$ cat src/rtl/mflushpwr_ctrl_if.sv
// Signal bundle between the mflushpwr controller and its CSR, L2-flush and difftest neighbours.
// The slave modport is the controller's view; master is the environment's view.
interface mflushpwr_if #(
    parameter int TIMEOUT_W = 16,
    parameter int COREID_W  = 8
);
    logic [COREID_W-1:0]  io_coreid;
    logic                 io_csr_wen;
    logic                 io_csr_wdata_flush;
    logic                 io_csr_wdata_pwr;
    logic                 io_csr_busy;
    logic                 io_status_l2FlushDone;
    logic                 io_l2_flush_req;
    logic                 io_l2_flush_ack;
    logic                 io_l2_flush_done;
    logic [TIMEOUT_W-1:0] io_timeout_cycles;
    logic                 io_pwr_down_req;
    logic                 io_evt_valid;
    logic                 io_evt_l2FlushDone;
    logic [COREID_W-1:0]  io_evt_coreid;

    modport slave (
        input  io_coreid, io_csr_wen, io_csr_wdata_flush, io_csr_wdata_pwr,
        input  io_l2_flush_ack, io_l2_flush_done, io_timeout_cycles,
        output io_csr_busy, io_status_l2FlushDone, io_l2_flush_req,
        output io_pwr_down_req, io_evt_valid, io_evt_l2FlushDone, io_evt_coreid
    );

    modport master (
        output io_coreid, io_csr_wen, io_csr_wdata_flush, io_csr_wdata_pwr,
        output io_l2_flush_ack, io_l2_flush_done, io_timeout_cycles,
        input  io_csr_busy, io_status_l2FlushDone, io_l2_flush_req,
        input  io_pwr_down_req, io_evt_valid, io_evt_l2FlushDone, io_evt_coreid
    );
endinterface

$ cat src/rtl/mflushpwr_ctrl.sv
// mflushpwr controller: CSR write -> L2 flush req/ack/done (with optional timeout) -> difftest
// event, optionally followed by a terminal power-down request.
module mflushpwr_ctrl #(
    parameter int TIMEOUT_W = 16,
    parameter int COREID_W  = 8
) (
    input  logic          clock,
    input  logic          reset,
    mflushpwr_if.slave    mfp
);
    typedef enum logic [2:0] {
        S_IDLE = 3'd0,
        S_REQ  = 3'd1,
        S_WAIT = 3'd2,
        S_EVT  = 3'd3,
        S_PWR  = 3'd4
    } state_t;

    state_t                r_state;
    state_t                w_next;
    logic [TIMEOUT_W-1:0]  r_cnt;
    logic [COREID_W-1:0]   r_coreid;
    logic                  r_pwr_latched;
    logic                  r_result;
    logic                  r_status;
    logic [TIMEOUT_W:0]    w_cnt_inc;
    logic                  w_timeout;

    // One extra bit so a saturated counter can never alias onto a programmed limit.
    assign w_cnt_inc = {1'b0, r_cnt} + {{TIMEOUT_W{1'b0}}, 1'b1};
    assign w_timeout = (mfp.io_timeout_cycles != '0) &&
                       (w_cnt_inc == {1'b0, mfp.io_timeout_cycles});

    always_ff @(posedge clock or negedge reset) begin
        if (!reset) r_state <= S_IDLE;
        else        r_state <= w_next;
    end

    always_comb begin
        w_next = r_state;
        case (r_state)
            S_IDLE: begin
                if (mfp.io_csr_wen && mfp.io_csr_wdata_flush)
                    w_next = S_REQ;
                else if (mfp.io_csr_wen && mfp.io_csr_wdata_pwr && r_status)
                    w_next = S_PWR;
            end
            S_REQ: begin
                if (mfp.io_l2_flush_ack)
                    w_next = mfp.io_l2_flush_done ? S_EVT : S_WAIT;
            end
            S_WAIT: begin
                if (mfp.io_l2_flush_done || w_timeout)
                    w_next = S_EVT;
            end
            S_EVT:   w_next = (r_pwr_latched && r_result) ? S_PWR : S_IDLE;
            S_PWR:   w_next = S_PWR;
            default: w_next = S_IDLE;
        endcase
    end

    always_ff @(posedge clock or negedge reset) begin
        if (!reset) begin
            r_cnt         <= '0;
            r_coreid      <= '0;
            r_pwr_latched <= 1'b0;
            r_result      <= 1'b0;
            r_status      <= 1'b0;
        end else begin
            case (r_state)
                S_IDLE: begin
                    if (mfp.io_csr_wen && mfp.io_csr_wdata_flush) begin
                        r_coreid      <= mfp.io_coreid;
                        r_pwr_latched <= mfp.io_csr_wdata_pwr;
                        r_status      <= 1'b0;
                    end else if (mfp.io_csr_wen && !mfp.io_csr_wdata_pwr) begin
                        r_status      <= 1'b0;
                    end
                end
                S_REQ: begin
                    if (mfp.io_l2_flush_ack) begin
                        r_cnt <= '0;
                        if (mfp.io_l2_flush_done) r_result <= 1'b1;
                    end
                end
                S_WAIT: begin
                    if (r_cnt != '1) r_cnt <= w_cnt_inc[TIMEOUT_W-1:0];
                    // Done takes priority over a coincident timeout.
                    if (mfp.io_l2_flush_done) r_result <= 1'b1;
                    else if (w_timeout)       r_result <= 1'b0;
                end
                S_EVT:   r_status <= r_result;
                default: ;
            endcase
        end
    end

    assign mfp.io_csr_busy           = (r_state != S_IDLE);
    assign mfp.io_status_l2FlushDone = r_status;
    assign mfp.io_l2_flush_req       = (r_state == S_REQ);
    assign mfp.io_pwr_down_req       = (r_state == S_PWR);
    assign mfp.io_evt_valid          = (r_state == S_EVT);
    assign mfp.io_evt_l2FlushDone    = (r_state == S_EVT) && r_result;
    assign mfp.io_evt_coreid         = (r_state == S_EVT) ? r_coreid : '0;
endmodule
$ cat src/flat_wrapper.sv
// flat-port wrapper written by rule: the top's interface ports become plain ports
module mflushpwr_ctrl_flat 
#(
    parameter int TIMEOUT_W = 16,
    parameter int COREID_W  = 8
)
  (clock, reset, mfp_io_coreid, mfp_io_csr_wen, mfp_io_csr_wdata_flush, mfp_io_csr_wdata_pwr, mfp_io_l2_flush_ack, mfp_io_l2_flush_done, mfp_io_timeout_cycles, mfp_io_csr_busy, mfp_io_status_l2FlushDone, mfp_io_l2_flush_req, mfp_io_pwr_down_req, mfp_io_evt_valid, mfp_io_evt_l2FlushDone, mfp_io_evt_coreid);
  mflushpwr_if #(.TIMEOUT_W(TIMEOUT_W), .COREID_W(COREID_W)) mfp_i ();
  input  logic clock;
  input  logic reset;
  input wire logic [$bits(mfp_i.io_coreid)-1:0] mfp_io_coreid;
  input wire logic [$bits(mfp_i.io_csr_wen)-1:0] mfp_io_csr_wen;
  input wire logic [$bits(mfp_i.io_csr_wdata_flush)-1:0] mfp_io_csr_wdata_flush;
  input wire logic [$bits(mfp_i.io_csr_wdata_pwr)-1:0] mfp_io_csr_wdata_pwr;
  input wire logic [$bits(mfp_i.io_l2_flush_ack)-1:0] mfp_io_l2_flush_ack;
  input wire logic [$bits(mfp_i.io_l2_flush_done)-1:0] mfp_io_l2_flush_done;
  input wire logic [$bits(mfp_i.io_timeout_cycles)-1:0] mfp_io_timeout_cycles;
  output wire logic [$bits(mfp_i.io_csr_busy)-1:0] mfp_io_csr_busy;
  output wire logic [$bits(mfp_i.io_status_l2FlushDone)-1:0] mfp_io_status_l2FlushDone;
  output wire logic [$bits(mfp_i.io_l2_flush_req)-1:0] mfp_io_l2_flush_req;
  output wire logic [$bits(mfp_i.io_pwr_down_req)-1:0] mfp_io_pwr_down_req;
  output wire logic [$bits(mfp_i.io_evt_valid)-1:0] mfp_io_evt_valid;
  output wire logic [$bits(mfp_i.io_evt_l2FlushDone)-1:0] mfp_io_evt_l2FlushDone;
  output wire logic [$bits(mfp_i.io_evt_coreid)-1:0] mfp_io_evt_coreid;
  assign mfp_i.io_coreid = mfp_io_coreid;
  assign mfp_i.io_csr_wen = mfp_io_csr_wen;
  assign mfp_i.io_csr_wdata_flush = mfp_io_csr_wdata_flush;
  assign mfp_i.io_csr_wdata_pwr = mfp_io_csr_wdata_pwr;
  assign mfp_i.io_l2_flush_ack = mfp_io_l2_flush_ack;
  assign mfp_i.io_l2_flush_done = mfp_io_l2_flush_done;
  assign mfp_i.io_timeout_cycles = mfp_io_timeout_cycles;
  assign mfp_io_csr_busy = mfp_i.io_csr_busy;
  assign mfp_io_status_l2FlushDone = mfp_i.io_status_l2FlushDone;
  assign mfp_io_l2_flush_req = mfp_i.io_l2_flush_req;
  assign mfp_io_pwr_down_req = mfp_i.io_pwr_down_req;
  assign mfp_io_evt_valid = mfp_i.io_evt_valid;
  assign mfp_io_evt_l2FlushDone = mfp_i.io_evt_l2FlushDone;
  assign mfp_io_evt_coreid = mfp_i.io_evt_coreid;
  mflushpwr_ctrl #(.TIMEOUT_W(TIMEOUT_W), .COREID_W(COREID_W)) u_core (.clock(clock), .reset(reset), .mfp(mfp_i));
endmodule
$ cat config.mk
export PLATFORM = asap7
export DESIGN_NAME = mflushpwr_ctrl_flat
export DESIGN_NICKNAME = d
export VERILOG_FILES = /design/src/rtl/mflushpwr_ctrl_if.sv /design/src/rtl/mflushpwr_ctrl.sv /design/src/flat_wrapper.sv
export SDC_FILE = /design/constraint.sdc
export NUM_CORES = 1
export LEC_CHECK = 0
export BUFFER_PORTS_ARGS = -buffer_cell BUFx2_ASAP7_75t_R
export CAP_MARGIN = 20
export CORE_UTILIZATION = 49
export CORNER = BC
export DETAILED_ROUTE_END_ITERATION = 10
export GPL_TIMING_DRIVEN = 0
export PLACE_DENSITY = 0.72
export REMOVE_ABC_BUFFERS = 1
export SETUP_SLACK_MARGIN = 30.0
export SLEW_MARGIN = 20
export SYNTH_ARGS = -nofsm -noshare
export SYNTH_HDL_FRONTEND = slang
export SYNTH_SLANG_ARGS = --single-unit
$ cat constraint.sdc
# times in ps, capacitances in fF
create_clock -name clock -period 660 [get_ports clock]
set_input_delay 132 -clock clock [delete_from_list [all_inputs] [get_ports clock]]
set_output_delay 132 -clock clock [all_outputs]
set_load 5 [all_outputs]
$ cat asap7_excerpts/config.mk
# From asap7/config.mk (excerpt)
# The design's config.mk overrides what is set with ?=.
export DONT_USE_CELLS          = *x1p*_ASAP7* *xp*_ASAP7*
export DONT_USE_CELLS          += SDF* ICG*
export IO_PLACER_H             ?= M4
export IO_PLACER_V             ?= M5
export PLACE_DENSITY ?= 0.60
export MIN_ROUTING_LAYER       ?= M2
export MIN_CLK_ROUTING_LAYER   ?= M4
export MAX_ROUTING_LAYER       ?= M7
$ cat asap7_excerpts/tech.lef
# From asap7/lef/asap7_tech_1x_201209.lef (excerpt)
LAYER M1
  TYPE ROUTING ;
  DIRECTION VERTICAL ;
  PITCH 0.036 ;
  WIDTH 0.018 ;
END M1
LAYER M2
  TYPE ROUTING ;
  DIRECTION HORIZONTAL ;
  WIDTH 0.018 ;
  PITCH 0.045 0.036 ;
END M2
LAYER M3
  TYPE ROUTING ;
  DIRECTION VERTICAL ;
  PITCH 0.036 ;
  WIDTH 0.018 ;
END M3
LAYER M4
  TYPE ROUTING ;
  DIRECTION HORIZONTAL ;
  PITCH 0.048 ;
  WIDTH 0.024 ;
END M4
LAYER M5
  TYPE ROUTING ;
  DIRECTION VERTICAL ;
  PITCH 0.048 ;
  WIDTH 0.024 ;
END M5
LAYER M6
  TYPE ROUTING ;
  DIRECTION HORIZONTAL ;
  PITCH 0.064 ;
  WIDTH 0.032 ;
END M6
LAYER M7
  TYPE ROUTING ;
  DIRECTION VERTICAL ;
  PITCH 0.064 ;
  WIDTH 0.032 ;
  TYPE ROUTING ;
  DIRECTION VERTICAL ;
END M7
# From asap7/lef/asap7sc7p5t_28_R_1x_220121a.lef (excerpt)
SITE asap7sc7p5t
  CLASS CORE ;
  SIZE 0.054 BY 0.270 ;
END asap7sc7p5t
$ cat asap7_excerpts/setRC.tcl
# From asap7/setRC.tcl (excerpt)
# Resistance in kohm and capacitance in fF, per um of wire. Final timing uses extracted values instead.
set_layer_rc -layer M2 -resistance 4.62311E-02 -capacitance 1.84542E-01
set_layer_rc -layer M3 -resistance 3.63251E-02 -capacitance 1.53955E-01
set_layer_rc -layer M4 -resistance 2.03083E-02 -capacitance 1.89434E-01
set_layer_rc -layer M5 -resistance 1.93005E-02 -capacitance 1.71593E-01
set_layer_rc -layer M6 -resistance 1.18619E-02 -capacitance 1.76146E-01
set_layer_rc -layer M7 -resistance 1.25311E-02 -capacitance 1.47030E-01
set_wire_rc -signal -resistance 3.23151E-02 -capacitance 1.73323E-01
set_wire_rc -clock -resistance 5.13971E-02 -capacitance 1.44549E-01
$ cat asap7_excerpts/cells.lib
/* An excerpt, not the whole library; the values are those that the flow read. Cells: for some kinds
   of gate, the type with the most total area after synthesis of the first run. It also covers part
   of the worst setup path after layout of the first run. Some of that path's arcs have their delay
   table, with only the index points near the path's slews and loads. All files have the units and
   conditions of the first. Other cells, attributes and tables are omitted. */
/* asap7/lib/NLDM/asap7sc7p5t_AO_RVT_FF_nldm_211120.lib.gz */
library (asap7sc7p5t_AO_RVT_FF_nldm_211120) {
  delay_model : table_lookup;
  capacitive_load_unit (1,ff);
  leakage_power_unit : "1pW";
  time_unit : "1ps";
  voltage_unit : "1V";
  input_threshold_pct_fall : 50;
  input_threshold_pct_rise : 50;
  nom_temperature : 0;
  nom_voltage : 0.77;
  output_threshold_pct_fall : 50;
  output_threshold_pct_rise : 50;
  slew_lower_threshold_pct_fall : 10;
  slew_lower_threshold_pct_rise : 10;
  slew_upper_threshold_pct_fall : 90;
  slew_upper_threshold_pct_rise : 90;
  operating_conditions (PVT_0P77V_0C) {
    process : 1;
    temperature : 0;
    voltage : 0.77;
  }
  cell (AO21x1_ASAP7_75t_R) {
    area : 0.08748;
    leakage_power () {
      value : 82.0151;
    }
    pin (Y) {
      direction : output;
      function : "(A1 * A2) + (B)";
    }
    pin (A1) {
      direction : input;
      capacitance : 0.620008;
    }
    pin (A2) {
      direction : input;
      capacitance : 0.634173;
    }
    pin (B) {
      direction : input;
      capacitance : 0.634463;
    }
  }
}
/* asap7/lib/NLDM/asap7sc7p5t_INVBUF_RVT_FF_nldm_220122.lib.gz */
library (asap7sc7p5t_INVBUF_RVT_FF_nldm_211120) {
  lu_table_template (delay_template_7x7_x1) {
    variable_1 : input_net_transition;
    variable_2 : total_output_net_capacitance;
  }
  cell (BUFx2_ASAP7_75t_R) {
    area : 0.0729;
    pin (Y) {
      direction : output;
      function : "A";
      timing () {
        related_pin : "A";
        timing_sense : positive_unate;
        timing_type : combinational;
        cell_rise (delay_template_7x7_x1) {
          index_1 ("20, 40");
          index_2 ("2.88, 5.76");
          values ( \
            "19.4002, 23.4934", \
            "23.184, 27.2907" \
          );
        }
      }
    }
    pin (A) {
      direction : input;
      capacitance : 0.577042;
    }
  }
  cell (INVx1_ASAP7_75t_R) {
    area : 0.04374;
    pin (Y) {
      direction : output;
      function : "!A";
      timing () {
        related_pin : "A";
        timing_sense : negative_unate;
        timing_type : combinational;
        cell_fall (delay_template_7x7_x1) {
          index_1 ("10, 20, 40");
          index_2 ("2.88, 5.76, 11.52");
          values ( \
            "11.3697, 17.9746, 31.2557", \
            "14.3589, 21.2492, 34.4354", \
            "18.6943, 27.2499, 40.9069" \
          );
        }
      }
    }
    pin (A) {
      direction : input;
      capacitance : 0.683716;
    }
  }
}
/* asap7/lib/NLDM/asap7sc7p5t_SIMPLE_RVT_FF_nldm_211120.lib.gz */
library (asap7sc7p5t_SIMPLE_RVT_FF_nldm_250407) {
  lu_table_template (delay_template_7x7) {
    variable_1 : input_net_transition;
    variable_2 : total_output_net_capacitance;
  }
  cell (NOR2x1_ASAP7_75t_R) {
    area : 0.08748;
    cell_leakage_power : 45.8729;
    leakage_power () {
      value : 45.8729;
    }
    pin (Y) {
      direction : output;
      function : "(!A * !B)";
      timing () {
        related_pin : "B";
        timing_sense : negative_unate;
        timing_type : combinational;
        cell_rise (delay_template_7x7) {
          index_1 ("20, 40, 80, 160");
          index_2 ("0.72, 1.44");
          values ( \
            "9.11875, 11.9025", \
            "11.4874, 15.1058", \
            "14.5919, 19.3293", \
            "18.7822, 24.9336" \
          );
        }
      }
    }
    pin (A) {
      direction : input;
      capacitance : 1.08944;
    }
    pin (B) {
      direction : input;
      capacitance : 1.10419;
    }
  }
  cell (OR3x1_ASAP7_75t_R) {
    area : 0.08748;
    pin (Y) {
      direction : output;
      function : "(A) + (B) + (C)";
      timing () {
        related_pin : "A";
        timing_sense : positive_unate;
        timing_type : combinational;
        cell_fall (delay_template_7x7) {
          index_1 ("20, 40");
          index_2 ("5.76, 11.52, 23.04");
          values ( \
            "36.2849, 49.9621, 76.7037", \
            "41.0852, 54.8386, 81.5859" \
          );
        }
      }
    }
    pin (A) {
      direction : input;
      capacitance : 0.653695;
    }
    pin (B) {
      direction : input;
      capacitance : 0.613187;
    }
    pin (C) {
      direction : input;
      capacitance : 0.646268;
    }
  }
}
/* asap7/lib/NLDM/asap7sc7p5t_SEQ_RVT_FF_nldm_220123.lib */
library (asap7sc7p5t_SEQ_RVT_FF_nldm_220123) {
  lu_table_template (delay_template_7x7) {
    variable_1 : input_net_transition;
    variable_2 : total_output_net_capacitance;
  }
  cell (DFFASRHQNx1_ASAP7_75t_R) {
    area : 0.37908;
    leakage_power () {
      value : 190.671;
    }
    pin (QN) {
      direction : output;
      function : "IQN";
      timing () {
        related_pin : "CLK";
        timing_sense : non_unate;
        timing_type : rising_edge;
        cell_rise (delay_template_7x7) {
          index_1 ("20, 40");
          index_2 ("2.88, 5.76, 11.52");
          values ( \
            "50.5411, 60.2201, 76.7139", \
            "54.4694, 64.1477, 80.6348" \
          );
        }
      }
    }
    pin (CLK) {
      direction : input;
      capacitance : 0.503152;
    }
    pin (D) {
      direction : input;
      capacitance : 0.623429;
    }
    pin (RESETN) {
      direction : input;
      capacitance : 0.802909;
    }
    pin (SETN) {
      direction : input;
      capacitance : 1.16446;
    }
    ff (IQN,IQNN) {
      clear : "!SETN";
      clocked_on : "CLK";
      next_state : "!D";
      preset : "!RESETN";
    }
  }
}
## Cells and area after synthesis of the first run, for the excerpt's cell types

Cells by type:

| library cell | number | area of all instances (µm²) |
|---|---|---|
| DFFASRHQNx1 | 30 | 11.372 |
| AO21x1 | 29 | 2.537 |
| NOR2x1 | 29 | 2.537 |
| INVx1 | 27 | 1.181 |
| OR3x1 | 11 | 0.962 |
| BUFx2 | 10 | 0.729 |
| types not in the excerpt (32) | 121 | 14.026 |
| total | 257 | 33.344 |

## Worst setup path after layout of the first run, arc by arc

Extracted parasitics: loads include the wires, and delays are computed at the effective capacitance, not at the whole load.

| launch | value |
|---|---|
| path type | register -> output |
| launch clock arrival | 37.7 ps |

Arcs:

| library cell | arc | edge in and out | wire delay to the input (ps) | input transition (ps) | fanout | load (fF) | arc delay (ps) |
|---|---|---|---|---|---|---|---|
| DFFASRHQNx1 | CLK->QN | rise->rise | 0.0 | 23.8 | 5 | 3.92 | 54.4 |
| INVx1 | A->Y | rise->fall | 0.7 | 34.5 | 4 | 2.93 | 17.6 |
| OR3x1 | A->Y | fall->fall | 0.2 | 22.4 | 12 | 13.85 | 53.9 |
| NOR2x1 | B->Y | fall->rise | 1.5 | 77.8 | 2 | 1.34 | 18.4 |
| BUFx2 | A->Y | rise->rise | 0.1 | 24.3 | 1 | 5.18 | 23.2 |

| at the end point | value |
|---|---|
| arrival time | 208.3 ps |
| required time | 528.0 ps |
| setup slack | 319.7 ps |

==> out/metrics.cfg, run 1 <==
[clocking]
htreeDepth=2
clk_pin_slew_ps=24
cts_setup_buffers=0
clock-sinks=30
post_cts_resized=0
cts-hold-fix-buffers=0
cts_tree=built
clk_path_buf_depth=2
clk_latency_ps=38
cts-root-buf=BUFx2
cts_buffers=5

[worst_setup_path]
required_ps=528
crit_arrival_ps=208
reg2regPathDepth=7
r2r_slack_ps=327
start_kind=flop
regToRegStartpoint=u_core.r_cnt[1]
cp-startpoint=u_core.r_state[2]
slowest_delay_ps=54
critPathCaptureType=output port
cp_slowest_cell=DFFASRHQNx1
worstPathCellList=INVx1 -> OR3x1 -> NOR2x1 -> BUFx2
reg2reg_to=u_core.r_cnt[5]
critPathMaxFanout=12
crit_type=flop to output port

[grt]
grt_pass1_vias=2367
grt_pass1_wl_mm=1.020
grtUsageTotal=0.07716
overflow=0
grt_max_degree=31

[floorplan]
start_util=0.5015
num_rows=30
die_w_um=10.25
coreArea_sq_um=66.48
die_y_um=10.25
ioPinCount=45
dieArea_sq_um=105.0

[logic_synthesis]
yosys_warnings=1
synthArstFlopShare=1.000
synth_xor_area_frac=0.06253
synth_comb_area_leader=simple AND/OR/NAND/NOR gates
synthDistinctLibCells=38
synth_compound_area_frac=0.2466
synthCells=257
synth.cell_area_sq_um=33.34
synth_common_cells=DFFASRHQNx1, AO21x1, NOR2x1, INVx1, OAI21x1
netlist_top_cells_area=DFFASRHQNx1, AO21x1, NOR2x1
synthAdderAreaFrac=0
yosysTopAreaCell=DFFASRHQNx1
avgSynthCellArea_sq_um=0.1297
synth-seq-cells=30
synth_top_cell_area_share=0.3411
synthSimpleGateAreaFrac=0.2790
yosysSeqAreaShare=0.3411
yosysMostFrequentCell=DFFASRHQNx1
synth_top_flop_cell=DFFASRHQNx1

[drt]
drtPass1Iterations=3
wire_per_inst_um=1.648
drc_errors=0
ant_nets=0
num_vias=2533
totalWireLength_um=633
drtIter0Drc=54
vias_per_cell=6.596

[power_and_ir_drop]
power.total_w=0.0003064
ir_worst_vdd_v=0.001640
swShare=0.3937
p_leak_nw=20.37
seq_power_share=0.372
p_int_w=0.0001857
combPwrFrac=0.450
p_sw_w=0.0001206
p_clk_frac=0.178
powerDensity_mw_per_mm2=7797

[timing]
hold_viol_final=0
slew_headroom=0.6141
rsz0062_at_grt=false
finalSetupViolCount=0
setup_tns_ps=0
clock.fmax_mhz=2939
whs_ps=46.08
final-max-slew-violation-count=0
final.period_utilization=0.5156
worst_clock_skew_ps=3.215
period_minus_slack_ps=340.3
worst_pin_slew_ps=123.5

[min_path]
hold_class=flop to flop
hold_depth=1
worstHoldStart=u_core.r_cnt[10]
min_to=u_core.r_cnt[10]

[finish]
area_growth_pct=17.84
nFillCells=393
num_antenna_cells=0
multi_input_area_sq_um=19.61
regArea_sq_um=11.37
fin_nets=354
drive_gt1_frac=0.3426
stdcell_count=384

[placed_design]
hpwlAfterDp_um=481.1
port_buffers=44
globalplace.congestion=0.5405
placed_cells=376

[run_status]
status=finished clean

[job]
max_cap_violations=0

==> cell usage in the layout, fill, tap and decap left out, drive strengths merged <==
| cell type | n |
|---|---|
| BUF | 51 |
| DFFASRHQN | 30 |
| TIEHI | 30 |
| NOR2 | 29 |
| AO21 | 29 |
| INV | 28 |
| OAI21 | 14 |
| AND3 | 13 |
| OR3 | 13 |
| OR2 | 13 |
| AND2 | 12 |
| OA21 | 10 |
| OR4 | 10 |
| XOR2 | 7 |
| XNOR2 | 6 |
| AO221 | 3 |
| OR5 | 3 |
| AO32 | 3 |
| NOR3 | 2 |
| OA31 | 2 |
| AO22 | 2 |
| AND4 | 2 |
| AOI21 | 2 |
| OA211 | 2 |
| OAI22 | 2 |
| AND5 | 1 |
| NAND2 | 1 |
| AO211 | 1 |
| AOI211 | 1 |
| AO31 | 1 |
| OA33 | 1 |
==> area by class of cell <==
class	count	share of cell area
repair buffers	44	0.08163
clock inverters	1	0.002226
tie cells	30	0.03340
inverters	27	0.03006
clock buffers	7	0.01967
flip-flops and latches	30	0.2894
well taps	60	0.04453
multi-input cells	185	0.4991
==> worst max path at each step <==
stage	endpoint	slack (ps)	cells past startpoint
final	mfp_io_evt_l2FlushDone	320	4
after global routing	mfp_io_evt_l2FlushDone	312	4
after CTS	mfp_io_evt_l2FlushDone	320	4
after detailed placement	u_core.r_cnt[5]	335	7
after global placement	u_core.r_cnt[5]	335	7
after floorplan	u_core.r_result	364	7
==> sequential cells by signal, summed over array words and instances, names as in the netlist <==
signal,cells
u_core.mfp.io_status_l2FlushDone,1
u_core.r_coreid,8
u_core.r_cnt,16
u_core.r_pwr_latched,1
u_core.r_state,3
u_core.r_result,1
==> per-layer routing <==
metal,wire length (um),share of wire,vias up,global-route usage
M4,48,0.076,38,0.01712
M6,0,0,0,0
M7,0,0,-,0
M1,-,-,993,-
M3,304,0.48,144,0.1496
M2,244,0.39,1358,0.1772
M5,35,0.055,0,0.03397
==> power groups by stage <==
stage | sequential [W] | clock [W] | combinational (W)
finish | 0.000114 | 0.0000545 | 0.000138
global route | 0.000116 | 0.0000570 | 0.000144
CTS | 0.000114 | 0.0000550 | 0.000138
detailed placement | 0.000116 | 0 | 0.000138
global placement | 0.000116 | 0 | 0.000137
floorplan | 0.000113 | 0 | 0.000116
==> cell families after synthesis <==
| kind of cell | after synthesis |
|---|---|
| and+or+nand+nor | 99 |
| buffers and inverters | 41 |
| xor gates and xnor gates | 13 |
| DFF | 30 |
| other | 1 |
| AOI/OAI and AO/OA | 73 |
==> worst max-delay path: cells and delay by family, from the launching register on <==
family                 cells  cell delay [ps]
and+or+nand+nor            2               72
DFF                        1               54
buffers and inverters      2               41
==> per-stage QoR <==
step / area, sq um / setup WS [ps] / util
6_report: 39.29 / 319.7 / 0.5910
4_1_cts: 39.29 / 320.5 / 0.5910
2_1_floorplan: 33.48 / 364.1 / -
3_5_place_dp: 38.43 / 334.6 / 0.5781
5_1_grt: 39.29 / 311.5 / 0.5910
3_3_place_gp: 38.43 / 334.6 / 0.5781
Power figures use the tool's default switching activity.
==> inputs of run 2 (changes only) <==
- PLACE_DENSITY: 0.72 -> 0.75
- clock period: 660 -> 290 ps (I/O delays scaled with it)
==> out/metrics.cfg, run 2 (same netlist as run 1, synthesis figures left out) <==
[floorplan]
start_util=0.5015
dieArea_sq_um=105.0
num_rows=30
coreArea_sq_um=66.48
die_w_um=10.25
ioPinCount=45
die_y_um=10.25

[drt]
ant_nets=0
vias_per_cell=6.570
totalWireLength_um=693
drtIter0Drc=85
drtPass1Iterations=4
drc_errors=0
num_vias=2674
wire_per_inst_um=1.703

[finish]
num_antenna_cells=0
fin_nets=377
layout_common_cells=BUFx2, DFFASRHQNx1, TIEHIx1, NOR2x1, AO21x1
final_core_utilization=0.6281
layout_commonest_cell=BUFx2
regMostFlops=u_core.r_cnt
largest_reg_flops=16
top_regs=u_core.r_cnt (16), u_core.r_coreid (8), u_core.r_state (3)
drive_gt1_frac=0.4035
area_growth_pct=25.23

[timing]
finalSetupViolCount=0
rsz0062_at_grt=true
final.period_utilization=0.8915
clock.fmax_mhz=3868
period_minus_slack_ps=258.5
worst_pin_slew_ps=123.5
worst_clock_skew_ps=3.382
slew_headroom=0.6140
setup_ws_ps=31.45
final-max-slew-violation-count=0
hold_viol_final=0

[clocking]
clk_latency_ps=38
clk_path_buf_depth=2
cts_tree=built
cts-root-buf=BUFx2
clock-sinks=30
cts-hold-fix-buffers=0
cts_buffers=5
clk_pin_slew_ps=24
htreeDepth=2

[worst_setup_path]
r2r_slack_ps=31
cp-startpoint=u_core.r_cnt[7]
worstPathCellList=OR4x2 -> OR3x2 -> OA211x2 -> OR5x1 -> OR5x1 -> OR4x1 -> AND2x4
regToRegStartpoint=u_core.r_cnt[7]
crit_type=flop to flop
critPathMaxFanout=6
critPathCaptureType=flop
slowest_delay_ps=47
start_kind=flop
crit_arrival_ps=294
path_common_cell=OR5x1
cp_slowest_cell=DFFASRHQNx1
required_ps=325

[placed_design]
post-place-ws_ps=-36.09
port_buffers=44
globalplace.congestion=0.5438
hpwlAfterDp_um=478.8

[grt]
grt_max_degree=31
grtUsageTotal=0.08222
grt_pass1_vias=2512
overflow=0
grt_pass1_wl_mm=1.087

[power_and_ir_drop]
p_leak_nw=24.55
powerDensity_mw_per_mm2=17480
ir_worst_vdd_v=0.003733

[min_path]
hold_class=input pin to asynchronous set/reset pin

[run_status]
status=finished clean

[job]
max_cap_violations=0

run 2: cell count changes in the layout (fill, tap and decap cells not counted), moves of 2 or more:
cell    before  now
BUFx3        0   20
BUFx6f       0    2
OR2x2       11    9
OR2x6        0    2
OR3x1       11    9
OR3x2        1    3
run 2: final timing paths:
path	endpoint	depth (start not counted)
min	u_core.r_cnt[4]	1
max	u_core.r_result	7
max in group asynchronous	u_core.r_cnt[13]	1
min in group clock	u_core.r_coreid[7]	2
max reg2reg	u_core.r_result	7
min reg2reg	u_core.r_cnt[14]	1
run 2: worst max-delay path, delay by kind of cell (launching register included):
family           cells  cell delay [ps]
AO/OA/AOI/OAI        1               24
flip-flops           1               47
AND/OR/NAND/NOR      6              182
run 2: cell type report:
class / instances / area [sq um]
fillers: 381 / 24.73
multi-input cells: 185 / 19.92
flip-flops and latches: 30 / 11.37
repair buffers: 67 / 5.365
well taps: 60 / 1.750
tie cells: 30 / 1.312
inverters: 27 / 1.181
clock buffers: 7 / 0.7727
clock inverters: 1 / 0.08748
run 2: through the flow:
step           TNS (ps)  total power, W  cell area (sq um)  cells  hold WS [ps]
2_1_floorplan    -5.852       0.0005209              33.48    272         41.10
3_3_place_gp     -277.5       0.0005735              38.43    376         44.36
3_5_place_dp     -300.9       0.0005764              38.43    376         45.22
4_1_cts               0       0.0007194              40.97    402         28.99
5_1_grt               0       0.0007535              41.76    407         27.41
6_report              0       0.0007300              41.76    407         29.75
run 2: power breakdown:
part | switching, W | internal [W]
Clock | 0.0000597 | 0.0000640
Sequential | 0.0000455 | 0.000197
Combinational | 0.000178 | 0.000186
run 2: timing repair:
action,in CTS,in global routing
setup buffers,18,5
pin swaps,1,8
gates resized for setup,4,9
endpoints found under the setup margin,28,11
hold endpoints to repair,0,0
run 2: metal layers:
layer	track usage	wire length, um	up-vias
M6	0	0	0
M5	0.03273	37	0
M4	0.02189	56	41
M2	0.1918	260	1437
M1	-	-	1039
M7	0	0	-
M3	0.1567	339	157
==> inputs of run 3 (changes only) <==
- PLACE_DENSITY: 0.75 -> 0.85
==> out/metrics.cfg, run 3 (same netlist as run 1, synthesis figures left out) <==
[floorplan]
ioPinCount=45
coreArea_sq_um=66.48
dieArea_sq_um=105.0
die_y_um=10.25
num_rows=30
die_w_um=10.25
start_util=0.5015

[placed_design]
placed_cells=376
dpl-instance-area_sq_um=38.43
port_buffers=44
post-place-ws_ps=-31.14
globalplace.congestion=0.5713
hpwlAfterDp_um=480.5

[timing]
setup_tns_ps=0
final-max-slew-violation-count=0
finalSetupViolCount=0
worst_clock_skew_ps=3.525
final.period_utilization=0.8867
period_minus_slack_ps=257.1
clock.fmax_mhz=3889
worst_pin_slew_ps=122.4
setup_ws_ps=32.86
hold_viol_final=0
slew_headroom=0.6176
rsz0062_at_grt=false

[finish]
multi_input_area_sq_um=19.89
regMostFlops=u_core.r_cnt
largest_reg_flops=16
stdcell_count=409
drive_gt1_frac=0.4097
top_regs=u_core.r_cnt (16), u_core.r_coreid (8), u_core.r_state (3)
layout_common_cells=BUFx2, DFFASRHQNx1, TIEHIx1, AO21x1
layout_commonest_cell=BUFx2
num_antenna_cells=0
area_growth_pct=25.45
fin_nets=380
regArea_sq_um=11.37
stdcell_area_sq_um=41.83
nFillCells=353

[grt]
grt_pass1_wl_mm=1.107
grt_use_m2=0.1782
overflow=0
busiest_layer=M2
grtUsageTotal=0.08319
grt_max_degree=31
grt_pass1_vias=2535
grt_util_m3=0.1741
globalRoutem4Util=0.02150

[power_and_ir_drop]
powerDensity_mw_per_mm2=16740
ir_worst_vdd_v=0.004906
p_leak_nw=24.97

[worst_setup_path]
critPathCaptureType=flop
required_ps=325
crit_type=flop to flop
start_kind=flop
critPathMaxFanout=4
crit_arrival_ps=292

[drt]
wl_m2_um=224
wire_per_inst_um=1.682
wl_m3_um=358
vias_per_cell=6.729
drc_errors=0
dr_wl_m4_um=74
totalWireLength_um=688
drtPass1Iterations=4
ant_nets=0
num_vias=2752
drtIter0Drc=67

[clocking]
clk_path_buf_depth=2
cts-hold-fix-buffers=0
cts-root-buf=BUFx2
clock-sinks=30
htreeDepth=2
clk_latency_ps=37
cts_tree=built
clk_pin_slew_ps=22
cts_buffers=5

[min_path]
hold_class=input pin to flop

[job]
max_cap_violations=0

[run_status]
status=finished clean

[run 3: cell types whose count changed in the layout (fill, tap and decap cells not counted), sizes merged]
cell | before | now
BUF | 74 | 76
[run 3: where the power goes]
part | internal, W | leakage (nW) | switching [W] | total [W]
Clock | 0.0000405 | 0.419 | 0.0000540 | 0.0000945
Combinational | 0.000185 | 21.3 | 0.000180 | 0.000365
Sequential | 0.000197 | 3.22 | 0.0000444 | 0.000241
[run 3: metal layers]
| layer | vias up | part of all wire |
|---|---|---|
| M1 | 1044 | - |
| M2 | 1464 | 0.33 |
| M3 | 203 | 0.52 |
| M4 | 41 | 0.11 |
| M5 | 0 | 0.044 |
| M6 | 0 | 0 |
| M7 | - | 0 |
[run 3: worst max-delay path: stages, from the launching register on]
cell	delay, ps
DFFASRHQNx1	45
OR4x2	40
BUFx3	18
BUFx3	13
OA31x2	16
AO31x2	14
OR5x1	33
OR4x1	30
OR4x1	29
AND2x4	14
[run 3: worst paths after layout]
path | cells past startpoint | startpoint | slack (ps) | end
max | 9 | u_core.r_cnt[2] | 33 | u_core.r_result
min | 2 | mfp_io_coreid[7] | 31 | u_core.r_coreid[7]
max reg2reg | 9 | u_core.r_cnt[2] | 33 | u_core.r_result
min reg2reg | 1 | u_core.r_cnt[10] | 45 | u_core.r_cnt[10]
max in group asynchronous | 1 | reset | 235 | u_core.r_coreid[0]
min in group asynchronous | 1 | reset | 33 | u_core.r_cnt[5]
[run 3: final cells by class]
class                      count  share of cell area
sequential                    30              0.2719
clock buffer                   6             0.01290
tap                           60             0.04183
timing repair buffer          70              0.1366
clock inverter                 1            0.001743
inverter                      27             0.02823
tie                           30             0.03137
multi-input combinational    185              0.4754
[run 3: through the flow]
step,util,hold slack [ps],power [W]
finish,0.6292,30.85,0.0007003
global route,0.6292,28.09,0.0007244
CTS,0.6156,29.84,0.0006943
detailed placement,0.5781,43.72,0.0005771
global placement,0.5781,43.37,0.0005729
floorplan,-,41.10,0.0005209
[run 3: repair_timing]
item                                    in CTS  in global routing
setup buffers                               19                  7
gates resized for setup                      4                  6
endpoints found under the setup margin      25                  8
gates cloned                                 0                  0
pin swaps                                    2                  8
